This run uses the ASAP7 PDK with modified .lib files. The gates' delay, capacitance and power values were changed, so the results differ from those of the original ASAP7. The other PDK files (.lef, .gds, wire RC) are unchanged.

**config.mk**
```make
export PLATFORM = asap7
export DESIGN_NAME = button_event_ctrl
export DESIGN_NICKNAME = d
export VERILOG_FILES = /design/src/rtl/button_event_ctrl.sv
export SDC_FILE = /design/constraint.sdc
export NUM_CORES = 1
export LEC_CHECK = 0
export ABC_CLOCK_PERIOD_IN_PS = 685
export BUFFER_PORTS_ARGS = -buffer_cell BUFx2_ASAP7_75t_R
export CAP_MARGIN = 20
export CORE_MARGIN = 0.75
export CORE_UTILIZATION = 60
export CORNER = TC
export CTS_BUF_LIST = BUFx8_ASAP7_75t_R
export DETAILED_ROUTE_END_ITERATION = 10
export GPL_TIMING_DRIVEN = 0
export PLACE_DENSITY_LB_ADDON = 0.1
export SLEW_MARGIN = 20
export SYNTH_ARGS = -nofsm -noshare
export SYNTH_HDL_FRONTEND = slang
export SYNTH_SLANG_ARGS = --single-unit
export TC_NLDM_LIB_FILES = /design/modified/asap7sc7p5t_AO_RVT_TT_nldm_211120.lib /design/modified/asap7sc7p5t_INVBUF_RVT_TT_nldm_220122.lib /design/modified/asap7sc7p5t_OA_RVT_TT_nldm_211120.lib /design/modified/asap7sc7p5t_SIMPLE_RVT_TT_nldm_211120.lib /design/modified/asap7sc7p5t_SEQ_RVT_TT_nldm_220123.lib
export TNS_END_PERCENT = 50
```
**constraint.sdc**
```tcl
# times in ps, capacitances in fF
create_clock -name clk -period 685 [get_ports clk]
set_clock_uncertainty 20 [all_clocks]
set_input_delay 205.5 -clock clk [delete_from_list [all_inputs] [get_ports clk]]
set_output_delay 205.5 -clock clk [all_outputs]
set_load 5 [all_outputs]
```
**src/rtl/button_event_ctrl.sv**
```systemverilog
// Per-button press/release/auto-repeat event generator. Each button has one pending slot, and a round-robin arbiter feeds a single output register.
// Auto-repeat timing is built only when the macro BTN_REPEAT_EN is defined.
module button_event_ctrl #(
  parameter int NUM_BTN    = 4,
  parameter int HOLD_CYC   = 25000000,
  parameter int REPEAT_CYC = 5000000
) (
  input  logic                       clk,
  input  logic                       rst,
  input  logic [NUM_BTN-1:0]         btn_db,
  input  logic                       evt_ready,
  input  logic                       ovf_clr,
  output logic                       evt_valid,
  output logic [$clog2(NUM_BTN)-1:0] evt_btn,
  output logic [1:0]                 evt_type,
  output logic                       evt_overflow
);

  localparam int IDX_W = $clog2(NUM_BTN);
  localparam int CW    = IDX_W + 1;
  localparam logic [1:0] EVT_PRESS   = 2'b01;
  localparam logic [1:0] EVT_RELEASE = 2'b10;

  typedef enum logic [1:0] {IDLE, PRESSED, REPEATING} state_t;

  logic [NUM_BTN-1:0] btn_q;
  state_t             state_r   [NUM_BTN];
  state_t             state_n   [NUM_BTN];
  logic [NUM_BTN-1:0] post;
  logic [1:0]         post_type [NUM_BTN];
  logic [NUM_BTN-1:0] slot_valid;
  logic [1:0]         slot_type [NUM_BTN];
  logic [NUM_BTN-1:0] lost;
  logic [IDX_W-1:0]   rr_ptr;
  logic [IDX_W-1:0]   grant_idx;
  logic [CW-1:0]      cand;
  logic               grant_any;
  logic               load;
  logic               take;

`ifdef BTN_REPEAT_EN
  localparam int MAX_CYC = (HOLD_CYC > REPEAT_CYC) ? HOLD_CYC : REPEAT_CYC;
  localparam int TMR_W   = $clog2(MAX_CYC);
  localparam logic [TMR_W-1:0] HOLD_LAST   = TMR_W'(HOLD_CYC - 1);
  localparam logic [TMR_W-1:0] REPEAT_LAST = TMR_W'(REPEAT_CYC - 1);
  localparam logic [1:0]       EVT_REPEAT  = 2'b11;

  logic [TMR_W-1:0] timer_r [NUM_BTN];
  logic [TMR_W-1:0] timer_n [NUM_BTN];
`endif

  // Release wins over a timer expiry landing in the same cycle.
  always_comb begin
    for (int i = 0; i < NUM_BTN; i++) begin
      state_n[i]   = state_r[i];
      post[i]      = 1'b0;
      post_type[i] = 2'b00;
`ifdef BTN_REPEAT_EN
      timer_n[i]   = timer_r[i];
`endif
      case (state_r[i])
        IDLE: begin
          if (btn_db[i] && !btn_q[i]) begin
            state_n[i]   = PRESSED;
            post[i]      = 1'b1;
            post_type[i] = EVT_PRESS;
`ifdef BTN_REPEAT_EN
            timer_n[i]   = '0;
`endif
          end
        end
        PRESSED, REPEATING: begin
          if (!btn_db[i] && btn_q[i]) begin
            state_n[i]   = IDLE;
            post[i]      = 1'b1;
            post_type[i] = EVT_RELEASE;
`ifdef BTN_REPEAT_EN
            timer_n[i]   = '0;
          end else if ((state_r[i] == PRESSED   && timer_r[i] == HOLD_LAST) ||
                       (state_r[i] == REPEATING && timer_r[i] == REPEAT_LAST)) begin
            state_n[i]   = REPEATING;
            post[i]      = 1'b1;
            post_type[i] = EVT_REPEAT;
            timer_n[i]   = '0;
          end else begin
            timer_n[i]   = timer_r[i] + 1'b1;
`endif
          end
        end
        default: state_n[i] = IDLE;
      endcase
    end
  end

  always_comb begin
    grant_any = 1'b0;
    grant_idx = '0;
    cand      = '0;
    for (int k = 0; k < NUM_BTN; k++) begin
      cand = {1'b0, rr_ptr} + CW'(k);
      if (cand >= CW'(NUM_BTN)) cand = cand - CW'(NUM_BTN);
      if (!grant_any && slot_valid[cand[IDX_W-1:0]]) begin
        grant_any = 1'b1;
        grant_idx = cand[IDX_W-1:0];
      end
    end
  end

  assign load = !evt_valid || evt_ready;
  assign take = load && grant_any;

  // A slot emptied by this cycle's grant accepts a new event without loss.
  always_comb begin
    for (int i = 0; i < NUM_BTN; i++) begin
      lost[i] = post[i] && slot_valid[i] && !(take && grant_idx == IDX_W'(i));
    end
  end

  always_ff @(posedge clk or posedge rst) begin
    if (rst) begin
      btn_q        <= '0;
      slot_valid   <= '0;
      rr_ptr       <= '0;
      evt_valid    <= 1'b0;
      evt_btn      <= '0;
      evt_type     <= 2'b00;
      evt_overflow <= 1'b0;
      for (int i = 0; i < NUM_BTN; i++) begin
        state_r[i]   <= IDLE;
        slot_type[i] <= 2'b00;
`ifdef BTN_REPEAT_EN
        timer_r[i]   <= '0;
`endif
      end
    end else begin
      btn_q <= btn_db;
      for (int i = 0; i < NUM_BTN; i++) begin
        state_r[i] <= state_n[i];
`ifdef BTN_REPEAT_EN
        timer_r[i] <= timer_n[i];
`endif
        if (post[i]) begin
          slot_valid[i] <= 1'b1;
          slot_type[i]  <= post_type[i];
        end else if (take && grant_idx == IDX_W'(i)) begin
          slot_valid[i] <= 1'b0;
        end
      end
      if (take) begin
        evt_valid <= 1'b1;
        evt_btn   <= grant_idx;
        evt_type  <= slot_type[grant_idx];
        rr_ptr    <= (grant_idx == IDX_W'(NUM_BTN - 1)) ? '0 : grant_idx + 1'b1;
      end else if (load) begin
        evt_valid <= 1'b0;
      end
      if (|lost) evt_overflow <= 1'b1;
      else if (ovf_clr) evt_overflow <= 1'b0;
    end
  end

endmodule

```
**asap7_excerpts/config.mk**
```make
# Excerpt of asap7/config.mk
# A value set with ?= is a default, which the design's own settings replace.
export DONT_USE_CELLS          = *x1p*_ASAP7* *xp*_ASAP7*
export DONT_USE_CELLS          += SDF* ICG*
export IO_PLACER_H             ?= M4
export IO_PLACER_V             ?= M5
export PLACE_DENSITY ?= 0.60
export MIN_ROUTING_LAYER       ?= M2
export MIN_CLK_ROUTING_LAYER   ?= M4
export MAX_ROUTING_LAYER       ?= M7
```
**asap7_excerpts/tech.lef**
```lef
# Excerpt of asap7/lef/asap7_tech_1x_201209.lef
LAYER M2
  TYPE ROUTING ;
  DIRECTION HORIZONTAL ;
  WIDTH 0.018 ;
  PITCH 0.045 0.036 ;
END M2
LAYER M3
  TYPE ROUTING ;
  DIRECTION VERTICAL ;
  PITCH 0.036 ;
  WIDTH 0.018 ;
END M3
LAYER M4
  TYPE ROUTING ;
  DIRECTION HORIZONTAL ;
  PITCH 0.048 ;
  WIDTH 0.024 ;
END M4
LAYER M5
  TYPE ROUTING ;
  DIRECTION VERTICAL ;
  PITCH 0.048 ;
  WIDTH 0.024 ;
END M5
LAYER M6
  TYPE ROUTING ;
  DIRECTION HORIZONTAL ;
  PITCH 0.064 ;
  WIDTH 0.032 ;
END M6
LAYER M7
  TYPE ROUTING ;
  DIRECTION VERTICAL ;
  PITCH 0.064 ;
  WIDTH 0.032 ;
  TYPE ROUTING ;
  DIRECTION VERTICAL ;
END M7
# Excerpt of asap7/lef/asap7sc7p5t_28_R_1x_220121a.lef
SITE asap7sc7p5t
  CLASS CORE ;
  SIZE 0.054 BY 0.270 ;
END asap7sc7p5t
```
**asap7_excerpts/setRC.tcl**
```tcl
# Excerpt of asap7/setRC.tcl
# kohm/um and fF/um, for estimates until the routed wires are extracted.
set_layer_rc -layer M2 -resistance 4.62311E-02 -capacitance 1.84542E-01
set_layer_rc -layer M3 -resistance 3.63251E-02 -capacitance 1.53955E-01
set_layer_rc -layer M4 -resistance 2.03083E-02 -capacitance 1.89434E-01
set_layer_rc -layer M5 -resistance 1.93005E-02 -capacitance 1.71593E-01
set_layer_rc -layer M6 -resistance 1.18619E-02 -capacitance 1.76146E-01
set_layer_rc -layer M7 -resistance 1.25311E-02 -capacitance 1.47030E-01
set_wire_rc -signal -resistance 3.23151E-02 -capacitance 1.73323E-01
set_wire_rc -clock -resistance 5.13971E-02 -capacitance 1.44549E-01
```
**asap7_excerpts/modified/cells.lib**
```liberty
/* modified .lib (not the original values) */
/* An excerpt, not the whole library; the values are the modified ones that the flow read. Cells:
   for some kinds of gate, the type with the most instances after synthesis of the first run. It
   also covers part of the worst setup path after synthesis of the first run. Delay tables are given
   for some arcs of that path, cut to the rows and columns near its slews and loads. The other
   tables are samples, cut to their first index points. All files have the units and conditions of
   the first. Other cells, attributes and tables are omitted. */
/* /design/modified/asap7sc7p5t_AO_RVT_TT_nldm_211120.lib (modified) */
library (asap7sc7p5t_AO_RVT_TT_nldm_211120) {
  delay_model : table_lookup;
  capacitive_load_unit (1,ff);
  leakage_power_unit : "1pW";
  time_unit : "1ps";
  voltage_unit : "1V";
  input_threshold_pct_fall : 50;
  input_threshold_pct_rise : 50;
  nom_voltage : 0.7;
  output_threshold_pct_fall : 50;
  output_threshold_pct_rise : 50;
  slew_lower_threshold_pct_fall : 10;
  slew_lower_threshold_pct_rise : 10;
  slew_upper_threshold_pct_fall : 90;
  slew_upper_threshold_pct_rise : 90;
  lu_table_template (delay_template_7x7_x1) {
    variable_1 : input_net_transition;
    variable_2 : total_output_net_capacitance;
  }
  power_lut_template (power_template_7x7_x1) {
    variable_1 : input_transition_time;
    variable_2 : total_output_net_capacitance;
  }
  cell (AO21x1_ASAP7_75t_R) {
    area : 0.08748;
    leakage_power () {
      value : 107.986;
    }
    pin (Y) {
      direction : output;
      function : "(A1 * A2) + (B)";
      internal_power () {
        related_pin : "B";
        when : "(!A1 * !A2)";
        rise_power (power_template_7x7_x1) {
          index_1 ("5, 10, 20");
          index_2 ("0.72, 1.44, 2.88");
          values ( \
            "0.100061, 0.104075, 0.107361", \
            "0.0959429, 0.0997296, 0.103136", \
            "0.0919076, 0.0950991, 0.099398" \
          );
        }
      }
    }
    pin (A1) {
      direction : input;
      capacitance : 0.517103;
    }
    pin (A2) {
      direction : input;
      capacitance : 0.530119;
    }
    pin (B) {
      direction : input;
      capacitance : 0.530785;
    }
  }
  cell (AOI211x1_ASAP7_75t_R) {
    area : 0.17496;
    pin (Y) {
      direction : output;
      function : "(!A1 * !B * !C) + (!A2 * !B * !C)";
      timing () {
        related_pin : "A2";
        timing_sense : negative_unate;
        timing_type : combinational;
        cell_fall (delay_template_7x7_x1) {
          index_1 ("10, 20, 40");
          index_2 ("0.72, 1.44");
          values ( \
            "11.9582, 15.0597", \
            "14.2228, 17.3263", \
            "18.3847, 22.1519" \
          );
        }
      }
    }
    pin (A1) {
      direction : input;
      capacitance : 0.763857;
    }
    pin (A2) {
      direction : input;
      capacitance : 0.841704;
    }
    pin (B) {
      direction : input;
      capacitance : 0.819025;
    }
    pin (C) {
      direction : input;
      capacitance : 0.896697;
    }
  }
}
/* /design/modified/asap7sc7p5t_INVBUF_RVT_TT_nldm_220122.lib (modified) */
library (asap7sc7p5t_INVBUF_RVT_TT_nldm_211120) {
  lu_table_template (delay_template_7x7_x1) {
    variable_1 : input_net_transition;
    variable_2 : total_output_net_capacitance;
  }
  cell (BUFx2_ASAP7_75t_R) {
    area : 0.0729;
    leakage_power () {
      value : 193.725;
    }
    pin (Y) {
      direction : output;
      function : "A";
      timing () {
        related_pin : "A";
        timing_sense : positive_unate;
        timing_type : combinational;
        cell_fall (delay_template_7x7_x1) {
          index_1 ("5, 10");
          index_2 ("1.44, 2.88, 5.76");
          values ( \
            "24.0097, 27.973, 34.8147", \
            "26.2006, 30.1921, 37.0345" \
          );
        }
      }
    }
    pin (A) {
      direction : input;
      capacitance : 0.416738;
    }
  }
  cell (BUFx6f_ASAP7_75t_R) {
    area : 0.1458;
    pin (Y) {
      direction : output;
      function : "A";
      timing () {
        related_pin : "A";
        timing_sense : positive_unate;
        timing_type : combinational;
        cell_fall (delay_template_7x7_x1) {
          index_1 ("5, 10");
          index_2 ("2.88, 5.76");
          values ( \
            "20.6125, 23.5356", \
            "22.9915, 25.9171" \
          );
        }
      }
    }
    pin (A) {
      direction : input;
      capacitance : 0.938239;
    }
  }
  cell (INVx1_ASAP7_75t_R) {
    area : 0.04374;
    leakage_power () {
      value : 50.1356;
    }
    pin (Y) {
      direction : output;
      function : "!A";
      timing () {
        related_pin : "A";
        timing_sense : negative_unate;
        timing_type : combinational;
        cell_rise (delay_template_7x7_x1) {
          index_1 ("5, 10, 20");
          index_2 ("0.72, 1.44, 2.88");
          values ( \
            "7.04529, 10.0381, 15.887", \
            "8.87335, 11.8482, 17.6592", \
            "11.8251, 15.574, 21.5879" \
          );
        }
      }
    }
    pin (A) {
      direction : input;
      capacitance : 0.458747;
    }
  }
}
/* /design/modified/asap7sc7p5t_OA_RVT_TT_nldm_211120.lib (modified) */
library (asap7sc7p5t_OA_RVT_TT_nldm_211120) {
  lu_table_template (delay_template_7x7_x1) {
    variable_1 : input_net_transition;
    variable_2 : total_output_net_capacitance;
  }
  power_lut_template (power_template_7x7_x1) {
    variable_1 : input_transition_time;
    variable_2 : total_output_net_capacitance;
  }
  cell (OA21x2_ASAP7_75t_R) {
    area : 0.10206;
    leakage_power () {
      value : 222.278;
    }
    pin (Y) {
      direction : output;
      function : "(A1 * B) + (A2 * B)";
      timing () {
        related_pin : "A1";
        timing_sense : positive_unate;
        timing_type : combinational;
        cell_rise (delay_template_7x7_x1) {
          index_1 ("5, 10");
          index_2 ("1.44, 2.88");
          values ( \
            "21.0349, 24.7127", \
            "22.5516, 26.2269" \
          );
        }
      }
      internal_power () {
        related_pin : "B";
        when : "(!A1 * A2)";
        rise_power (power_template_7x7_x1) {
          index_1 ("5, 10, 20");
          index_2 ("1.44, 2.88");
          values ( \
            "0.211107, 0.221309", \
            "0.206607, 0.216501", \
            "0.201521, 0.206101" \
          );
        }
      }
    }
    pin (A1) {
      direction : input;
      capacitance : 0.593512;
    }
    pin (A2) {
      direction : input;
      capacitance : 0.625833;
    }
    pin (B) {
      direction : input;
      capacitance : 0.61274;
    }
  }
}
/* /design/modified/asap7sc7p5t_SIMPLE_RVT_TT_nldm_211120.lib (modified) */
library (asap7sc7p5t_SIMPLE_RVT_TT_nldm_211120) {
  lu_table_template (delay_template_7x7_x1) {
    variable_1 : input_net_transition;
    variable_2 : total_output_net_capacitance;
  }
  cell (AND2x2_ASAP7_75t_R) {
    area : 0.08748;
    leakage_power () {
      value : 104.85;
    }
    pin (Y) {
      direction : output;
      function : "(A * B)";
      timing () {
        related_pin : "A";
        timing_sense : positive_unate;
        timing_type : combinational;
        cell_rise (delay_template_7x7_x1) {
          index_1 ("5, 10");
          index_2 ("1.44, 2.88, 5.76");
          values ( \
            "20.014, 23.7046, 30.1166", \
            "21.2616, 24.941, 31.3777" \
          );
        }
      }
    }
    pin (A) {
      direction : input;
      capacitance : 0.463993;
    }
    pin (B) {
      direction : input;
      capacitance : 0.505269;
    }
  }
  cell (MAJx2_ASAP7_75t_R) {
    area : 0.13122;
    leakage_power () {
      value : 167.145;
    }
    pin (Y) {
      direction : output;
      function : "(A * B) + (A * C) + (B * C)";
      timing () {
        related_pin : "A";
        timing_sense : positive_unate;
        timing_type : combinational;
        cell_rise (delay_template_7x7_x1) {
          index_1 ("5, 10, 20");
          index_2 ("1.44, 2.88, 5.76");
          values ( \
            "22.4607, 26.4463, 33.2135", \
            "23.9896, 27.9673, 34.7342", \
            "27.3423, 31.3044, 38.0704" \
          );
        }
      }
    }
    pin (A) {
      direction : input;
      capacitance : 0.507975;
    }
    pin (B) {
      direction : input;
      capacitance : 0.958553;
    }
    pin (C) {
      direction : input;
      capacitance : 0.815159;
    }
  }
  cell (NAND2x1_ASAP7_75t_R) {
    area : 0.08748;
    leakage_power () {
      value : 63.8648;
    }
    pin (Y) {
      direction : output;
      function : "(!A) + (!B)";
      timing () {
        related_pin : "A";
        timing_sense : negative_unate;
        timing_type : combinational;
        cell_rise (delay_template_7x7_x1) {
          index_1 ("5, 10, 20");
          index_2 ("0.72, 1.44, 2.88");
          values ( \
            "8.30168, 10.673, 15.2982", \
            "9.674, 12.1232, 16.733", \
            "12.6006, 15.0036, 19.6705" \
          );
        }
      }
    }
    pin (A) {
      direction : input;
      capacitance : 0.891165;
    }
    pin (B) {
      direction : input;
      capacitance : 0.891298;
    }
  }
  cell (NOR2x1_ASAP7_75t_R) {
    area : 0.08748;
    leakage_power () {
      value : 117.35;
    }
    pin (Y) {
      direction : output;
      function : "(!A * !B)";
      timing () {
        related_pin : "B";
        timing_sense : negative_unate;
        timing_type : combinational;
        cell_fall (delay_template_7x7_x1) {
          index_1 ("5, 10, 20");
          index_2 ("1.44, 2.88, 5.76");
          values ( \
            "7.94712, 11.7647, 19.2614", \
            "9.23336, 13.1558, 20.623", \
            "11.8673, 15.8936, 23.4392" \
          );
        }
      }
    }
    pin (A) {
      direction : input;
      capacitance : 0.781061;
    }
    pin (B) {
      direction : input;
      capacitance : 0.7934;
    }
  }
  cell (OR2x2_ASAP7_75t_R) {
    area : 0.08748;
    pin (Y) {
      direction : output;
      function : "(A) + (B)";
      timing () {
        related_pin : "A";
        timing_sense : positive_unate;
        timing_type : combinational;
        cell_fall (delay_template_7x7_x1) {
          index_1 ("10, 20");
          index_2 ("1.44, 2.88");
          values ( \
            "20.4732, 23.3147", \
            "22.6336, 25.4768" \
          );
        }
      }
    }
    pin (A) {
      direction : input;
      capacitance : 0.374971;
    }
    pin (B) {
      direction : input;
      capacitance : 0.385365;
    }
  }
  cell (OR3x1_ASAP7_75t_R) {
    area : 0.08748;
    leakage_power () {
      value : 79.0292;
    }
    pin (Y) {
      direction : output;
      function : "(A) + (B) + (C)";
    }
    pin (A) {
      direction : input;
      capacitance : 0.437717;
    }
    pin (B) {
      direction : input;
      capacitance : 0.409266;
    }
    pin (C) {
      direction : input;
      capacitance : 0.409478;
    }
  }
  cell (OR4x1_ASAP7_75t_R) {
    area : 0.10206;
    pin (Y) {
      direction : output;
      function : "(A) + (B) + (C) + (D)";
      timing () {
        related_pin : "D";
        timing_sense : positive_unate;
        timing_type : combinational;
        cell_fall (delay_template_7x7_x1) {
          index_1 ("10, 20, 40");
          index_2 ("0.72, 1.44, 2.88");
          values ( \
            "31.2782, 34.6465, 40.1228", \
            "32.8257, 36.2113, 41.687", \
            "35.6578, 39.0336, 44.4815" \
          );
        }
      }
    }
    pin (A) {
      direction : input;
      capacitance : 0.441169;
    }
    pin (B) {
      direction : input;
      capacitance : 0.408373;
    }
    pin (C) {
      direction : input;
      capacitance : 0.405355;
    }
    pin (D) {
      direction : input;
      capacitance : 0.419752;
    }
  }
  cell (TIEHIx1_ASAP7_75t_R) {
    area : 0.04374;
    leakage_power () {
      value : 0.710235;
    }
    pin (H) {
      direction : output;
      function : "1";
    }
  }
  cell (XOR2x2_ASAP7_75t_R) {
    area : 0.16038;
    leakage_power () {
      value : 291.94;
    }
    pin (Y) {
      direction : output;
      function : "(A * !B) + (!A * B)";
      timing () {
        related_pin : "A";
        timing_sense : positive_unate;
        timing_type : combinational;
        when : "!B";
        cell_rise (delay_template_7x7_x1) {
          index_1 ("5, 10");
          index_2 ("1.44, 2.88, 5.76");
          values ( \
            "24.6371, 28.8155, 35.9765", \
            "25.9273, 30.1028, 37.2637" \
          );
        }
      }
    }
    pin (A) {
      direction : input;
      capacitance : 0.727461;
    }
    pin (B) {
      direction : input;
      capacitance : 0.767904;
    }
  }
}
/* /design/modified/asap7sc7p5t_SEQ_RVT_TT_nldm_220123.lib (modified) */
library (asap7sc7p5t_SEQ_RVT_TT_nldm_220123) {
  lu_table_template (delay_template_7x7) {
    variable_1 : input_net_transition;
    variable_2 : total_output_net_capacitance;
  }
  power_lut_template (passive_power_template_7x1) {
    variable_1 : input_transition_time;
  }
  cell (DFFASRHQNx1_ASAP7_75t_R) {
    area : 0.37908;
    leakage_power () {
      value : 328.953;
    }
    pin (QN) {
      direction : output;
      function : "IQN";
      timing () {
        related_pin : "CLK";
        timing_sense : non_unate;
        timing_type : rising_edge;
        cell_rise (delay_template_7x7) {
          index_1 ("5, 10, 20");
          index_2 ("0.72, 1.44");
          values ( \
            "42.0545, 46.3075", \
            "43.4688, 47.7204", \
            "46.2202, 50.486" \
          );
        }
      }
    }
    pin (CLK) {
      direction : input;
      capacitance : 0.370319;
      internal_power () {
        when : "(!D * !RESETN * !SETN * !QN)";
        rise_power (passive_power_template_7x1) {
          index_1 ("5, 10");
          values ( \
            "0.392511, 0.388239" \
          );
        }
      }
    }
    pin (D) {
      direction : input;
      capacitance : 0.449343;
    }
    pin (RESETN) {
      direction : input;
      capacitance : 0.591832;
    }
    pin (SETN) {
      direction : input;
      capacitance : 0.86356;
    }
    ff (IQN,IQNN) {
      clear : "!SETN";
      clocked_on : "CLK";
      next_state : "!D";
      preset : "!RESETN";
    }
  }
}
```
(results with the modified .lib)
Word-level counts from Yosys, hierarchy flattened
Index checks and enable logic that the tools add are counted.
- word-level logic and storage cells: 188
- flip-flop bits (word level): 32
- output and inout bits: 6
- reduce and logical (&&, ||, !) cells: 61
- $lt $le $gt $ge: 9
- bitwise gates (word level): 1
- muxes and demuxes: 72
- equal/unequal tests: 19
- $add $sub $neg: 8
- operators by type and width (operator ; count):
    2-bit 2-to-1 mux ; 23
    1-bit 2-to-1 mux ; 32
    2-bit case mux with 2 select lines ; 8
    1-bit logical AND ; 24
    1-bit zero test ; 16
    2-bit inequality test (second input constant) ; 8
    2-bit equality test (second input constant) ; 6
    3-bit greater-or-equal comparator (second input constant) ; 4
    2-bit by 3-bit less-than comparator with 1-bit output (second input constant) ; 4
    2-bit nonzero test ; 6
    2-bit by 1-bit equality test with 1-bit output (second input constant) ; 5
    2-bit zero test ; 5
    1-bit binary-select mux with 2-bit select ; 4
    1-bit case mux with 2 select lines ; 4
    2-bit AND reduction ; 4
    2-bit OR reduction ; 4
    2-bit by 1-bit subtractor with 2-bit output (second input constant) ; 4
    2-bit by 2-bit adder with 3-bit output (second input constant) ; 2
    2-bit binary-select mux with 2-bit select ; 1
    4-bit OR reduction ; 1
    2-bit by 1-bit adder with 3-bit output (second input constant) ; 1
    2-bit by 3-bit greater-or-equal comparator with 1-bit output (second input constant) ; 1
    2-bit NOT with 3-bit output ; 1
    2-bit by 1-bit adder with 2-bit output (second input constant) ; 1
    1-bit logical OR ; 1

Logic depth before layout (Yosys ltp)
Gate-level depths: netlist of the first run.
- depth after elaboration: 20
- gate-level depth with buffers: 8

Worst setup path before layout of the first run
No wires, ideal clock.
- path kind: in2reg
- start point: in evt_ready
- end point: reg evt_overflow
- stages: 7
- data arrival time: 349.4 ps
- library setup time: 6.8 ps
- slack: 308.8 ps
- path through: NOR2x1 OR2x2 BUFx6f AOI221x1 AOI211x1 OR4x1 BUFx2
- word-level cells in the longest chain between the ends: 7
- RTL lines (element ; line ; text):
    from (decl) ; 11 ; input logic evt_ready,
    1-bit logical OR (*) ; 109 ; assign load = !evt_valid || evt_ready;
    1-bit logical AND (*) ; 110 ; assign take = load && grant_any;
    1-bit logical AND ; 115 ; lost[i] = post[i] && slot_valid[i] && !(take && grant_idx == IDX_W'(i));
    1-bit zero test ; 115 ;
    1-bit logical AND ; 115 ;
    4-bit OR reduction (*) ; 157 ; if (|lost) evt_overflow <= 1'b1;
    1-bit 2-to-1 mux / 2-bit nonzero test (equally long branches) ; - ;
    to (signal assigned) ; 127 ; evt_overflow <= 1'b0;
    to (signal assigned) ; 157 ;
    to (signal assigned) ; 158 ; else if (ovf_clr) evt_overflow <= 1'b0;
    to (decl) ; 16 ; output logic evt_overflow
Every way passes the cells marked *; elsewhere a longest branch is shown, timed or not.
A chain may end at the register's enable or synchronous reset.

Worst setup path in the final report of the first run
- start point: reg evt_valid
- end point: out evt_valid
- RTL lines (element ; line ; text):
    from (decl) ; 13 ; output logic evt_valid,
    from (signal assigned) ; 124 ; evt_valid <= 1'b0;
    from (signal assigned) ; 150 ; evt_valid <= 1'b1;
    from (signal assigned) ; 155 ; evt_valid <= 1'b0;
No word-level cell between the ends.

Use of the excerpt's cells after synthesis of the first run
- instances and area (library cell ; count ; area of all instances (um2)):
    DFFASRHQNx1 ; 28 ; 10.614
    INVx1 ; 20 ; 0.875
    AO21x1 ; 15 ; 1.312
    OA21x2 ; 13 ; 1.327
    NAND2x1 ; 8 ; 0.700
    AND2x2 ; 6 ; 0.525
    NOR2x1 ; 6 ; 0.525
    OR3x1 ; 5 ; 0.437
    BUFx2 ; 5 ; 0.364
    AOI211x1 ; 4 ; 0.700
    BUFx6f ; 4 ; 0.583
    MAJx2 ; 3 ; 0.394
    OR4x1 ; 2 ; 0.204
    XOR2x2 ; 1 ; 0.160
    OR2x2 ; 1 ; 0.087
    TIEHIx1 ; 1 ; 0.044
    types not in the excerpt (14) ; 33 ; 4.199
    total ; 155 ; 23.051

Worst setup path after synthesis of the first run, arc by arc
No wires, ideal clock.
- path kind: in2reg
- input arrival: 205.5 ps
- arcs (library cell ; arc ; transitions ; input slew (ps) ; fanout ; output load (fF) ; cell delay (ps)):
    NOR2x1 ; B -> Y ; rise -> fall ; 0.0 ; 3 ; 1.60 ; 7.1
    OR2x2 ; A -> Y ; fall -> fall ; 16.4 ; 1 ; 0.94 ; 20.9
    BUFx6f ; A -> Y ; fall -> fall ; 7.9 ; 8 ; 5.16 ; 24.3
    AOI221x1 ; C -> Y ; fall -> rise ; 13.7 ; 5 ; 3.12 ; 21.2
    AOI211x1 ; A2 -> Y ; rise -> fall ; 36.6 ; 1 ; 0.42 ; 16.1
    OR4x1 ; D -> Y ; fall -> fall ; 16.7 ; 1 ; 0.42 ; 30.9
    BUFx2 ; A -> Y ; fall -> fall ; 9.9 ; 1 ; 0.45 ; 23.4
- data arrival time: 349.4 ps
- data required time: 658.2 ps
- slack: 308.8 ps

(results with the modified .lib)
==> flow_summary.yaml, run 1 <==
power:
  pwr_density_cell_mw_per_mm2: 9518
  leakage_nw: 17.99
  max-vdd-ir-drop_uv: 3115
sta:
  finalHoldViolations: 0
  fin_crit_sh_pct: 57.42
  setup-violations-final: 0
  rsz0062_at_grt: "false"
  fin_crit_ps: 393.3
  slew_headroom_pct: 38.02
  drv_slew: 0
  timing.final.ws_setup_ps: 291.7
  tns_ps: 0
  tightest_slew_ps: 198.3
  clock.fmax_mhz: 2542
cells_and_area:
  multiInputGateArea_um2: 10.37
  fillers: 184
  antenna_cells: 0
  layout-drive-gt1-share_pct: 28.14
  seq_area_um2: 10.61
  layoutNonFillerInstCount: 243
  finalNetCount: 208
  area_growth_pct: 17.39
placement:
  hpwlAfterDp_um: 287.2
  dp_cells: 239
  place_ws_ps: 268.3
  gp_congestion: 0.4981
  port_buffers: 13
clock_tree:
  clk_pin_slew_ps: 22
  ctsResizeCount: 0
  root_buffer: "BUFx8"
  cts_tree: "done"
  cts_setup_buffers: 0
  h-tree-depth: 1
  clock-sinks: 28
  clock_path_buffers: 2
  cts_hold_buf: 0
  cts_buffers: 3
  clk-insertion-delay-late_ps: 60
synthesis:
  netlist_area_um2: 23.05
  synth_seq_cells: 28
  synth_seq_area_share_pct: 46.05
  yosys-top-cells-count: "DFFASRHQNx1, INVx1, AO21x1"
  synthCells: 155
  synthTopCellsByArea: "DFFASRHQNx1, OA21x2, AO21x1, AOI21x1, INVx1"
  yosysUniqueCellTypes: 30
  ys.warnings.count: 1
  synth_top_area_share_pct: 46.05
  ys_async_sr_fraction_pct: 100.0
  yosysTopAreaCell: "DFFASRHQNx1"
  yosysMostFrequentCell: "DFFASRHQNx1"
  syn_area_per_cell_um2: 0.1487
  synthFlopType: "DFFASRHQNx1"
min_path:
  min_path_type: "reg2reg"
  hold_depth: 1
  hp-start: "state_r[2]"
  hold_end: "slot_type[3]"
grt:
  grt_pass1_wl_um: 646
  grt_max_degree: 29
  track_usage_pct: 8.664
  grt_pass1_vias: 1481
  overflow: 0
worst_setup_path:
  startpoint_type: "register"
  critPathArrivalTime_ps: 168
  cp-end-kind: "output pin"
  reg2reg_from: "slot_valid[1]"
  ff2ff_setup_slack_ps: 395
  worstRegToRegCells: 7
  r2r-end: "evt_type[0]"
  critPathKind: "reg2out"
  worstPathMaxFanout: 3
  required_ps: 460
job:
  cap_viol_max_count: 0
routing:
  route.detailed.wl_per_inst_um: 1.564
  drtIter0Drc: 35
  ant_nets: 0
  wl_um: 380
  drc: 0
  route.vias.total: 1532
  vias_per_cell: 6.305
  drt-pass1-iter-count: 2
floorplanning:
  row_count: 22
  die_area_um2: 59.26
  core_um2: 36.57
  fp.dieW_um: 7.698
  die_h_um: 7.698
  start_util_pct: 63.04
  io_pins: 14
outcome:
  outcome: "complete, no violations"
==> registers in the layout (all words and copies together) (netlist names) <==
register      cells
state_r           4
slot_type         8
rr_ptr            2
btn_q             4
evt_type          2
slot_valid        4
evt_valid         1
evt_btn           2
evt_overflow      1
==> layout make-up <==
type                       count  share of cell area [%]
buffer                        11                   4.256
clock buffer                   3                   1.940
clock inverter                 1                  0.2694
inverter                      20                   3.233
multi-input combinational     95                   38.31
sequential                    28                   39.22
tap                           44                   4.741
tie                           28                   4.526
timing repair buffer          13                   3.502
==> cells by family (layout without fill, tap and decap cells) <==
group                      Yosys count  after routing  share of synthesized area [%]
AOI/OAI and AO/OA                   56             56                          28.91
xor gates and xnor gates             1              1                         0.6958
adders and majority gates            3              3                          1.708
buffers and inverters               31             48                          8.792
DFF                                 28             28                          46.05
other                                1             28                         0.1898
and+or+nand+nor                     35             35                          13.66
==> cell usage in the layout, fill, tap and decap left out, types with 2 or more instances in the layout <==
master       Yosys  layout
AOI211x1         4       4
BUFx8            0       3
DFFASRHQNx1     28      28
NOR2x1           6       6
AND2x2           6       6
OA21x2          13      13
OR4x1            2       2
AOI21x1          8       8
MAJx2            3       3
BUFx2            5      18
AOI221x1         3       3
OAI21x1          5       5
AND3x1           4       4
NAND2x1          8       8
AO32x1           3       3
AND4x1           2       2
OR3x1            5       5
TIEHIx1          1      28
AO21x1          15      15
INVx1           20      20
BUFx6f           4       4
==> layer usage <==
layer | global-route usage (%) | routed length (um) | up-vias
M2 | 18.14 | 130 | 849
M6 | 0 | 0 | 0
M1 | - | - | 592
M7 | 0 | 0 | -
M5 | 2.276 | 6 | 0
M3 | 19.61 | 221 | 78
M4 | 1.651 | 22 | 13
==> how the worst max path moves through the flow <==
stage              start      endpoint  slack (ps)  depth (start not counted)
6_report       evt_valid     evt_valid         292                          2
4_1_cts        evt_valid     evt_valid         291                          2
3_3_place_gp   evt_ready  evt_overflow         271                          8
2_1_floorplan  evt_ready  evt_overflow         309                          7
3_5_place_dp   evt_ready  evt_overflow         268                          8
5_1_grt        evt_valid     evt_valid         287                          2
==> per-stage QoR <==
| step | hold WS [ps] | util, % | area (um2) | total power, mW |
|---|---|---|---|---|
| finish | 25.78 | 74.00 | 27.06 | 0.2576 |
| global route | 27.68 | 74.00 | 27.06 | 0.2660 |
| CTS | 25.63 | 74.00 | 27.06 | 0.2579 |
| detailed placement | 26.11 | 72.37 | 26.46 | 0.2253 |
| global placement | 24.83 | 72.37 | 26.46 | 0.2223 |
| floorplan | 24.35 | - | 24.23 | 0.2079 |
==> where the power goes <==
group	switching (mW)	leakage [nW]	internal, mW
sequential	0.00699	5.69	0.0898
clock	0.0129	1.09	0.0211
combinational	0.0605	11.2	0.0663
total	0.0804	18.0	0.177
==> worst max-delay path, cell delays in order, from the launching register on <==
cell	delay, ps
DFFASRHQNx1	59
INVx1	12
BUFx2	36
No activity file was read; power rests on OpenSTA's default activity.
==> inputs of run 2 (changes only) <==
--- a/config.mk
+++ b/config.mk
@@ -5,11 +5,11 @@
 export SDC_FILE = /design/constraint.sdc
 export NUM_CORES = 1
 export LEC_CHECK = 0
-export ABC_CLOCK_PERIOD_IN_PS = 685
+export ABC_CLOCK_PERIOD_IN_PS = 350
 export BUFFER_PORTS_ARGS = -buffer_cell BUFx2_ASAP7_75t_R
 export CAP_MARGIN = 20
 export CORE_MARGIN = 0.75
-export CORE_UTILIZATION = 60
+export CORE_UTILIZATION = 55
 export CORNER = TC
 export CTS_BUF_LIST = BUFx8_ASAP7_75t_R
 export DETAILED_ROUTE_END_ITERATION = 10
==> constraint.sdc (replaced) <==
# times in ps, capacitances in fF
create_clock -name clk -period 350 [get_ports clk]
set_clock_uncertainty 20 [all_clocks]
set_input_delay 105 -clock clk [delete_from_list [all_inputs] [get_ports clk]]
set_output_delay 105 -clock clk [all_outputs]
set_load 5 [all_outputs]
(results with the modified .lib)
==> flow_summary.yaml, run 2 (synthesis results as in run 1) <==
sta:
  tns_ps: 0
  tightest_slew_ps: 199.4
  setup-violations-final: 0
  clock.fmax_mhz: 3427
  fin_crit_ps: 291.8
  slew_headroom_pct: 37.67
  rsz0062_at_grt: "false"
  drv_slew: 0
  fin_crit_sh_pct: 83.38
  finalHoldViolations: 0
  whs_ps: 26.31
cells_and_area:
  mostFrequentLayoutCells: "DFFASRHQNx1, TIEHIx1, INVx1, BUFx2, AO21x1"
  antenna_cells: 0
  fillers: 224
  finalNetCount: 208
  finish.utilization_pct: 68.21
  layoutNonFillerInstCount: 245
  area_growth_pct: 18.09
  largest_reg_flops: 8
  layout-drive-gt1-share_pct: 28.14
  top_register: "slot_type"
clock_tree:
  cts_buffers: 3
  cts_tree: "done"
  cts_setup_buffers: 0
  root_buffer: "BUFx8"
  clock_path_buffers: 2
  clk-insertion-delay-late_ps: 60
  clk_pin_slew_ps: 21
  clock-sinks: 28
  ctsResizeCount: 0
  cts_hold_buf: 0
  h-tree-depth: 1
worst_setup_path:
  critical_path_buf_inv_count: 2
  cp-end-kind: "output pin"
  cpLargestDelayFamily: "flip-flops"
  startpoint_type: "register"
  critPathArrivalTime_ps: 167
  cpPeakStageDelay_ps: 59
  required_ps: 225
  crit_chain: "INVx1, BUFx2"
  critPathKind: "reg2out"
  slowest_stage: "DFFASRHQNx1"
  worstPathMaxFanout: 3
power:
  switching_share_pct: 30.06
  p_clk_share_pct: 14.9
  max-vdd-ir-drop_uv: 5443
  leakage_nw: 18.25
  p_int_mw: 0.3580
  p_sw_mw: 0.1539
  p_comb_share_pct: 48.1
  pwr_density_cell_mw_per_mm2: 18810
  seqPwrFrac_pct: 37.0
floorplanning:
  fp.dieW_um: 7.973
  die_h_um: 7.973
  row_count: 23
  io_pins: 14
  die_area_um2: 63.57
  start_util_pct: 57.76
  core_um2: 39.91
grt:
  grt_pass1_wl_um: 637
  track_usage_pct: 8.035
  overflow: 0
  grt_max_degree: 29
  grt_pass1_vias: 1488
placement:
  dp_cells: 241
  hpwlAfterDp_um: 279
  port_buffers: 13
  gp_congestion: 0.5061
min_path:
  min_path_type: "reg2reg"
routing:
  drt-pass1-iter-count: 2
  wl_um: 363
  drtIter0Drc: 30
  vias_per_cell: 6.159
  route.vias.total: 1509
  route.detailed.wl_per_inst_um: 1.482
  ant_nets: 0
  drc: 0
job:
  cap_viol_max_count: 0
outcome:
  outcome: "complete, no violations"
run 2: cell types whose count changed in the layout (fill, tap and decap cells not counted), sizes merged:
cell / previous run / this run
INV: 21 / 20
BUF: 27 / 28
run 2: path summary, 6_finish.rpt:
check                                    from           end  slack (ps)  cells past startpoint
min in group asynchronous                 rst      btn_q[3]          84                      2
worst max register to register  slot_valid[1]   evt_type[0]          64                      7
worst min register to register     state_r[2]  slot_type[3]          26                      1
worst min-delay path               state_r[2]  slot_type[3]          26                      1
worst max-delay path                evt_valid     evt_valid          58                      2
max in group asynchronous                 rst   evt_type[1]         195                      2
run 2: worst reg2reg max path: stages (launching register included):
cell and delay, ps:
DFFASRHQNx1 48, BUFx6f 30, AND4x2 47, OR2x2 19, BUFx6f 24, AOI221x1 23
OA211x2 52, AOI221x1 11
run 2: metal layers:
metal | GRT usage, % | routed length (um) | up-vias
M2 | 18.02 | 134 | 857
M4 | 1.516 | 19 | 8
M1 | - | - | 592
M5 | 1.524 | 5 | 0
M3 | 17.81 | 203 | 52
M6 | 0 | 0 | 0
M7 | 0 | 0 | -
run 2: power groups by stage:
stage | Sequential [mW] | Clock [mW] | Combinational [mW]
final | 0.189 | 0.0765 | 0.246
after global routing | 0.191 | 0.0803 | 0.259
after CTS | 0.190 | 0.0775 | 0.247
after detailed placement | 0.193 | 0 | 0.246
after global placement | 0.192 | 0 | 0.243
after floorplan | 0.191 | 0 | 0.216
run 2: layout make-up:
type / count / area, um2 / share of cell area [%]
flip-flops and latches: 28 / 10.61 / 38.99
multi-input cells: 95 / 10.37 / 38.08
well taps: 46 / 1.341 / 4.928
tie cells: 28 / 1.225 / 4.499
plain buffers: 11 / 1.152 / 4.231
repair buffers: 13 / 0.9477 / 3.482
inverters: 20 / 0.8748 / 3.214
clock buffers: 4 / 0.6998 / 2.571
run 2: per-stage QoR:
step / instance area, um2 / worst slack [ps] / power [mW]
after floorplan: 24.23 / 74.27 / 0.4068
after detailed placement: 26.52 / 36.81 / 0.4395
after CTS: 27.22 / 57.37 / 0.5142
after global placement: 26.52 / 35.98 / 0.4354
after global routing: 27.22 / 52.23 / 0.5305
final: 27.22 / 58.18 / 0.5120
==> inputs of run 3 (changes only) <==
--- a/config.mk
+++ b/config.mk
@@ -5,11 +5,12 @@
 export SDC_FILE = /design/constraint.sdc
 export NUM_CORES = 1
 export LEC_CHECK = 0
-export ABC_CLOCK_PERIOD_IN_PS = 350
+export ABC_AREA = 1
+export ABC_CLOCK_PERIOD_IN_PS = 300
 export BUFFER_PORTS_ARGS = -buffer_cell BUFx2_ASAP7_75t_R
 export CAP_MARGIN = 20
 export CORE_MARGIN = 0.75
-export CORE_UTILIZATION = 55
+export CORE_UTILIZATION = 60
 export CORNER = TC
 export CTS_BUF_LIST = BUFx8_ASAP7_75t_R
 export DETAILED_ROUTE_END_ITERATION = 10
==> constraint.sdc (replaced) <==
# times in ps, capacitances in fF
create_clock -name clk -period 300 [get_ports clk]
set_clock_uncertainty 20 [all_clocks]
set_input_delay 90 -clock clk [delete_from_list [all_inputs] [get_ports clk]]
set_output_delay 90 -clock clk [all_outputs]
set_load 5 [all_outputs]
(results with the modified .lib)
==> flow_summary.yaml, run 3 <==
floorplanning:
  die_area_um2: 68.19
  core_um2: 43.74
  fp.dieW_um: 8.258
  start_util_pct: 62.67
  row_count: 24
  die_h_um: 8.258
  io_pins: 14
worst_setup_path:
  r2r-end: "evt_type[1]"
  worstPathMaxFanout: 6
  critPathArrivalTime_ps: 320
  startpoint_type: "register"
  cp-end-kind: "register"
  worstRegToRegCells: 14
  required_ps: 326
  ff2ff_setup_slack_ps: 6
  reg2reg_from: "rr_ptr[0]"
  critPathKind: "reg2reg"
sta:
  clock.fmax_mhz: 3397
  tightest_slew_ps: 191.9
  setup-violations-final: 0
  timing.final.ws_setup_ps: 5.601
  fin_crit_ps: 294.4
  drv_slew: 0
  fin_crit_sh_pct: 98.13
  tns_ps: 0
  slew_headroom_pct: 40.02
  finalHoldViolations: 0
  whs_ps: 18.92
  rsz0062_at_grt: "true"
routing:
  route.detailed.wl_per_inst_um: 1.274
  ant_nets: 0
  vias_per_cell: 5.583
  drt-m2-wl_um: 144
  wl_m4_um: 18
  drc: 0
  drtIter0Drc: 27
  route.vias.total: 1753
  wl_um: 400
  route.m3.wl_um: 222
  drt-pass1-iter-count: 3
power:
  pwr_density_cell_mw_per_mm2: 31930
  switching_share_pct: 38.52
  seqPwrFrac_pct: 28.5
  max-vdd-ir-drop_uv: 7137
  p_sw_mw: 0.3982
  p_clk_share_pct: 8.6
  leakage_nw: 23.74
  p_comb_share_pct: 63.0
  p_int_mw: 0.6354
grt:
  overflow: 0
  track_usage_pct: 7.975
  grt_pass1_vias: 1656
  grt_pass1_wl_um: 684
  grt_max_degree: 29
cells_and_area:
  layout-drive-gt1-share_pct: 19.92
  finalNetCount: 275
  antenna_cells: 0
  mostFrequentLayoutCells: "INVx1, NOR2x1, AOI21x1, DFFASRHQNx1, TIEHIx1"
  fin_area_um2: 32.37
  finish.utilization_pct: 74.00
  seq_area_um2: 10.61
  multiInputGateArea_um2: 13.56
  fillers: 243
  layout_commonest_cell: "INVx1"
  top_register: "slot_type"
  area_growth_pct: 18.09
  largest_reg_flops: 8
min_path:
  min_path_type: "in2reg"
  hold_end: "btn_q[1]"
  hold_depth: 1
  hp-start: "btn_db[1]"
synthesis:
  synthCells: 220
  ys_async_sr_fraction_pct: 100.0
  yosysUniqueCellTypes: 24
  yosysTopAreaCell: "DFFASRHQNx1"
  netlist_area_um2: 27.41
  synthTopCellsByArea: "DFFASRHQNx1, NOR2x1, AOI21x1, INVx1, NAND2x1"
  syn_area_per_cell_um2: 0.1246
  synth_seq_cells: 28
  synth_seq_area_share_pct: 38.72
  yosys-top-cells-count: "INVx1, NOR2x1, AOI21x1, DFFASRHQNx1, NAND2x1"
  synth_top_area_share_pct: 38.72
  yosysMostFrequentCell: "INVx1"
  synthFlopType: "DFFASRHQNx1"
  ys.warnings.count: 1
placement:
  hpwlAfterDp_um: 312.4
  gp_congestion: 0.5254
  port_buffers: 13
  place_ws_ps: 8.362
  place_area_um2: 30.94
clock_tree:
  cts_tree: "done"
  ctsResizeCount: 0
  clk_pin_slew_ps: 21
  clk-insertion-delay-late_ps: 60
  root_buffer: "BUFx8"
  clock-sinks: 28
  cts_buffers: 3
  h-tree-depth: 1
  clock_path_buffers: 2
  cts_setup_buffers: 0
  cts_hold_buf: 0
outcome:
  outcome: "complete, no violations"
job:
  cap_viol_max_count: 0
## run 3: power by group through the flow
stage	Clock, mW	Combinational [mW]	Sequential, mW
6_report	0.0885	0.651	0.294
5_1_grt	0.0927	0.684	0.297
4_1_cts	0.0894	0.606	0.293
3_5_place_dp	0	0.603	0.298
3_3_place_gp	0	0.599	0.297
2_1_floorplan	0	0.546	0.294
## run 3: layout make-up
class	count	share of cell area [%]
multi-input cells	131	41.89
flip-flops and latches	28	32.79
inverters	53	7.838
well taps	48	4.324
repair buffers	15	4.189
tie cells	28	3.784
plain buffers	7	3.018
clock buffers	4	2.162
## run 3: cell families after synthesis
logic type	count (synthesis)	share of synthesized area, %
AND/OR/NAND/NOR	85	29.63
buffers and inverters	60	12.50
AO/OA/AOI/OAI	45	18.40
flip-flops	28	38.72
XOR/XNOR	1	0.5851
other	1	0.1596
## run 3: stage by stage
step | cells | total power [mW]
final | 314 | 1.034
after global placement | 308 | 0.8961
after detailed placement | 308 | 0.9012
after global routing | 314 | 1.075
after CTS | 312 | 0.9882
after floorplan | 247 | 0.8401
## run 3: worst max-delay path by stage
| stage | start | endpoint | cells after the start |
|---|---|---|---|
| finish | rr_ptr[0] | evt_type[1] | 14 |
| global route | rr_ptr[0] | evt_type[1] | 14 |
| CTS | rr_ptr[0] | evt_overflow | 13 |
| detailed placement | rr_ptr[0] | evt_overflow | 13 |
| global placement | rr_ptr[0] | evt_overflow | 13 |
| floorplan | rr_ptr[0] | rr_ptr[1] | 12 |
## run 3: critical path: stages (launching register included)
cell,delay [ps]
DFFASRHQNx1,49
BUFx6f,32
BUFx12f,28
NOR2x1,10
INVx2,8
AOI21x1,11
NOR2x1,12
NAND2x1,10
NOR2x1,11
AOI21x1,19
BUFx6f,32
NAND2x1,10
AOI21x1,9
NOR2x1,10
AOI21x1,8
## run 3: per-layer routing
layer  up-vias  part of all wire, %  GRT usage [%]
M1         720                    -              -
M4          16                  4.5          1.538
M3          60                   56          17.55
M6           0                    0              0
M2         957                   36          16.51
M5           0                  3.5          2.915
M7           -                    0              0
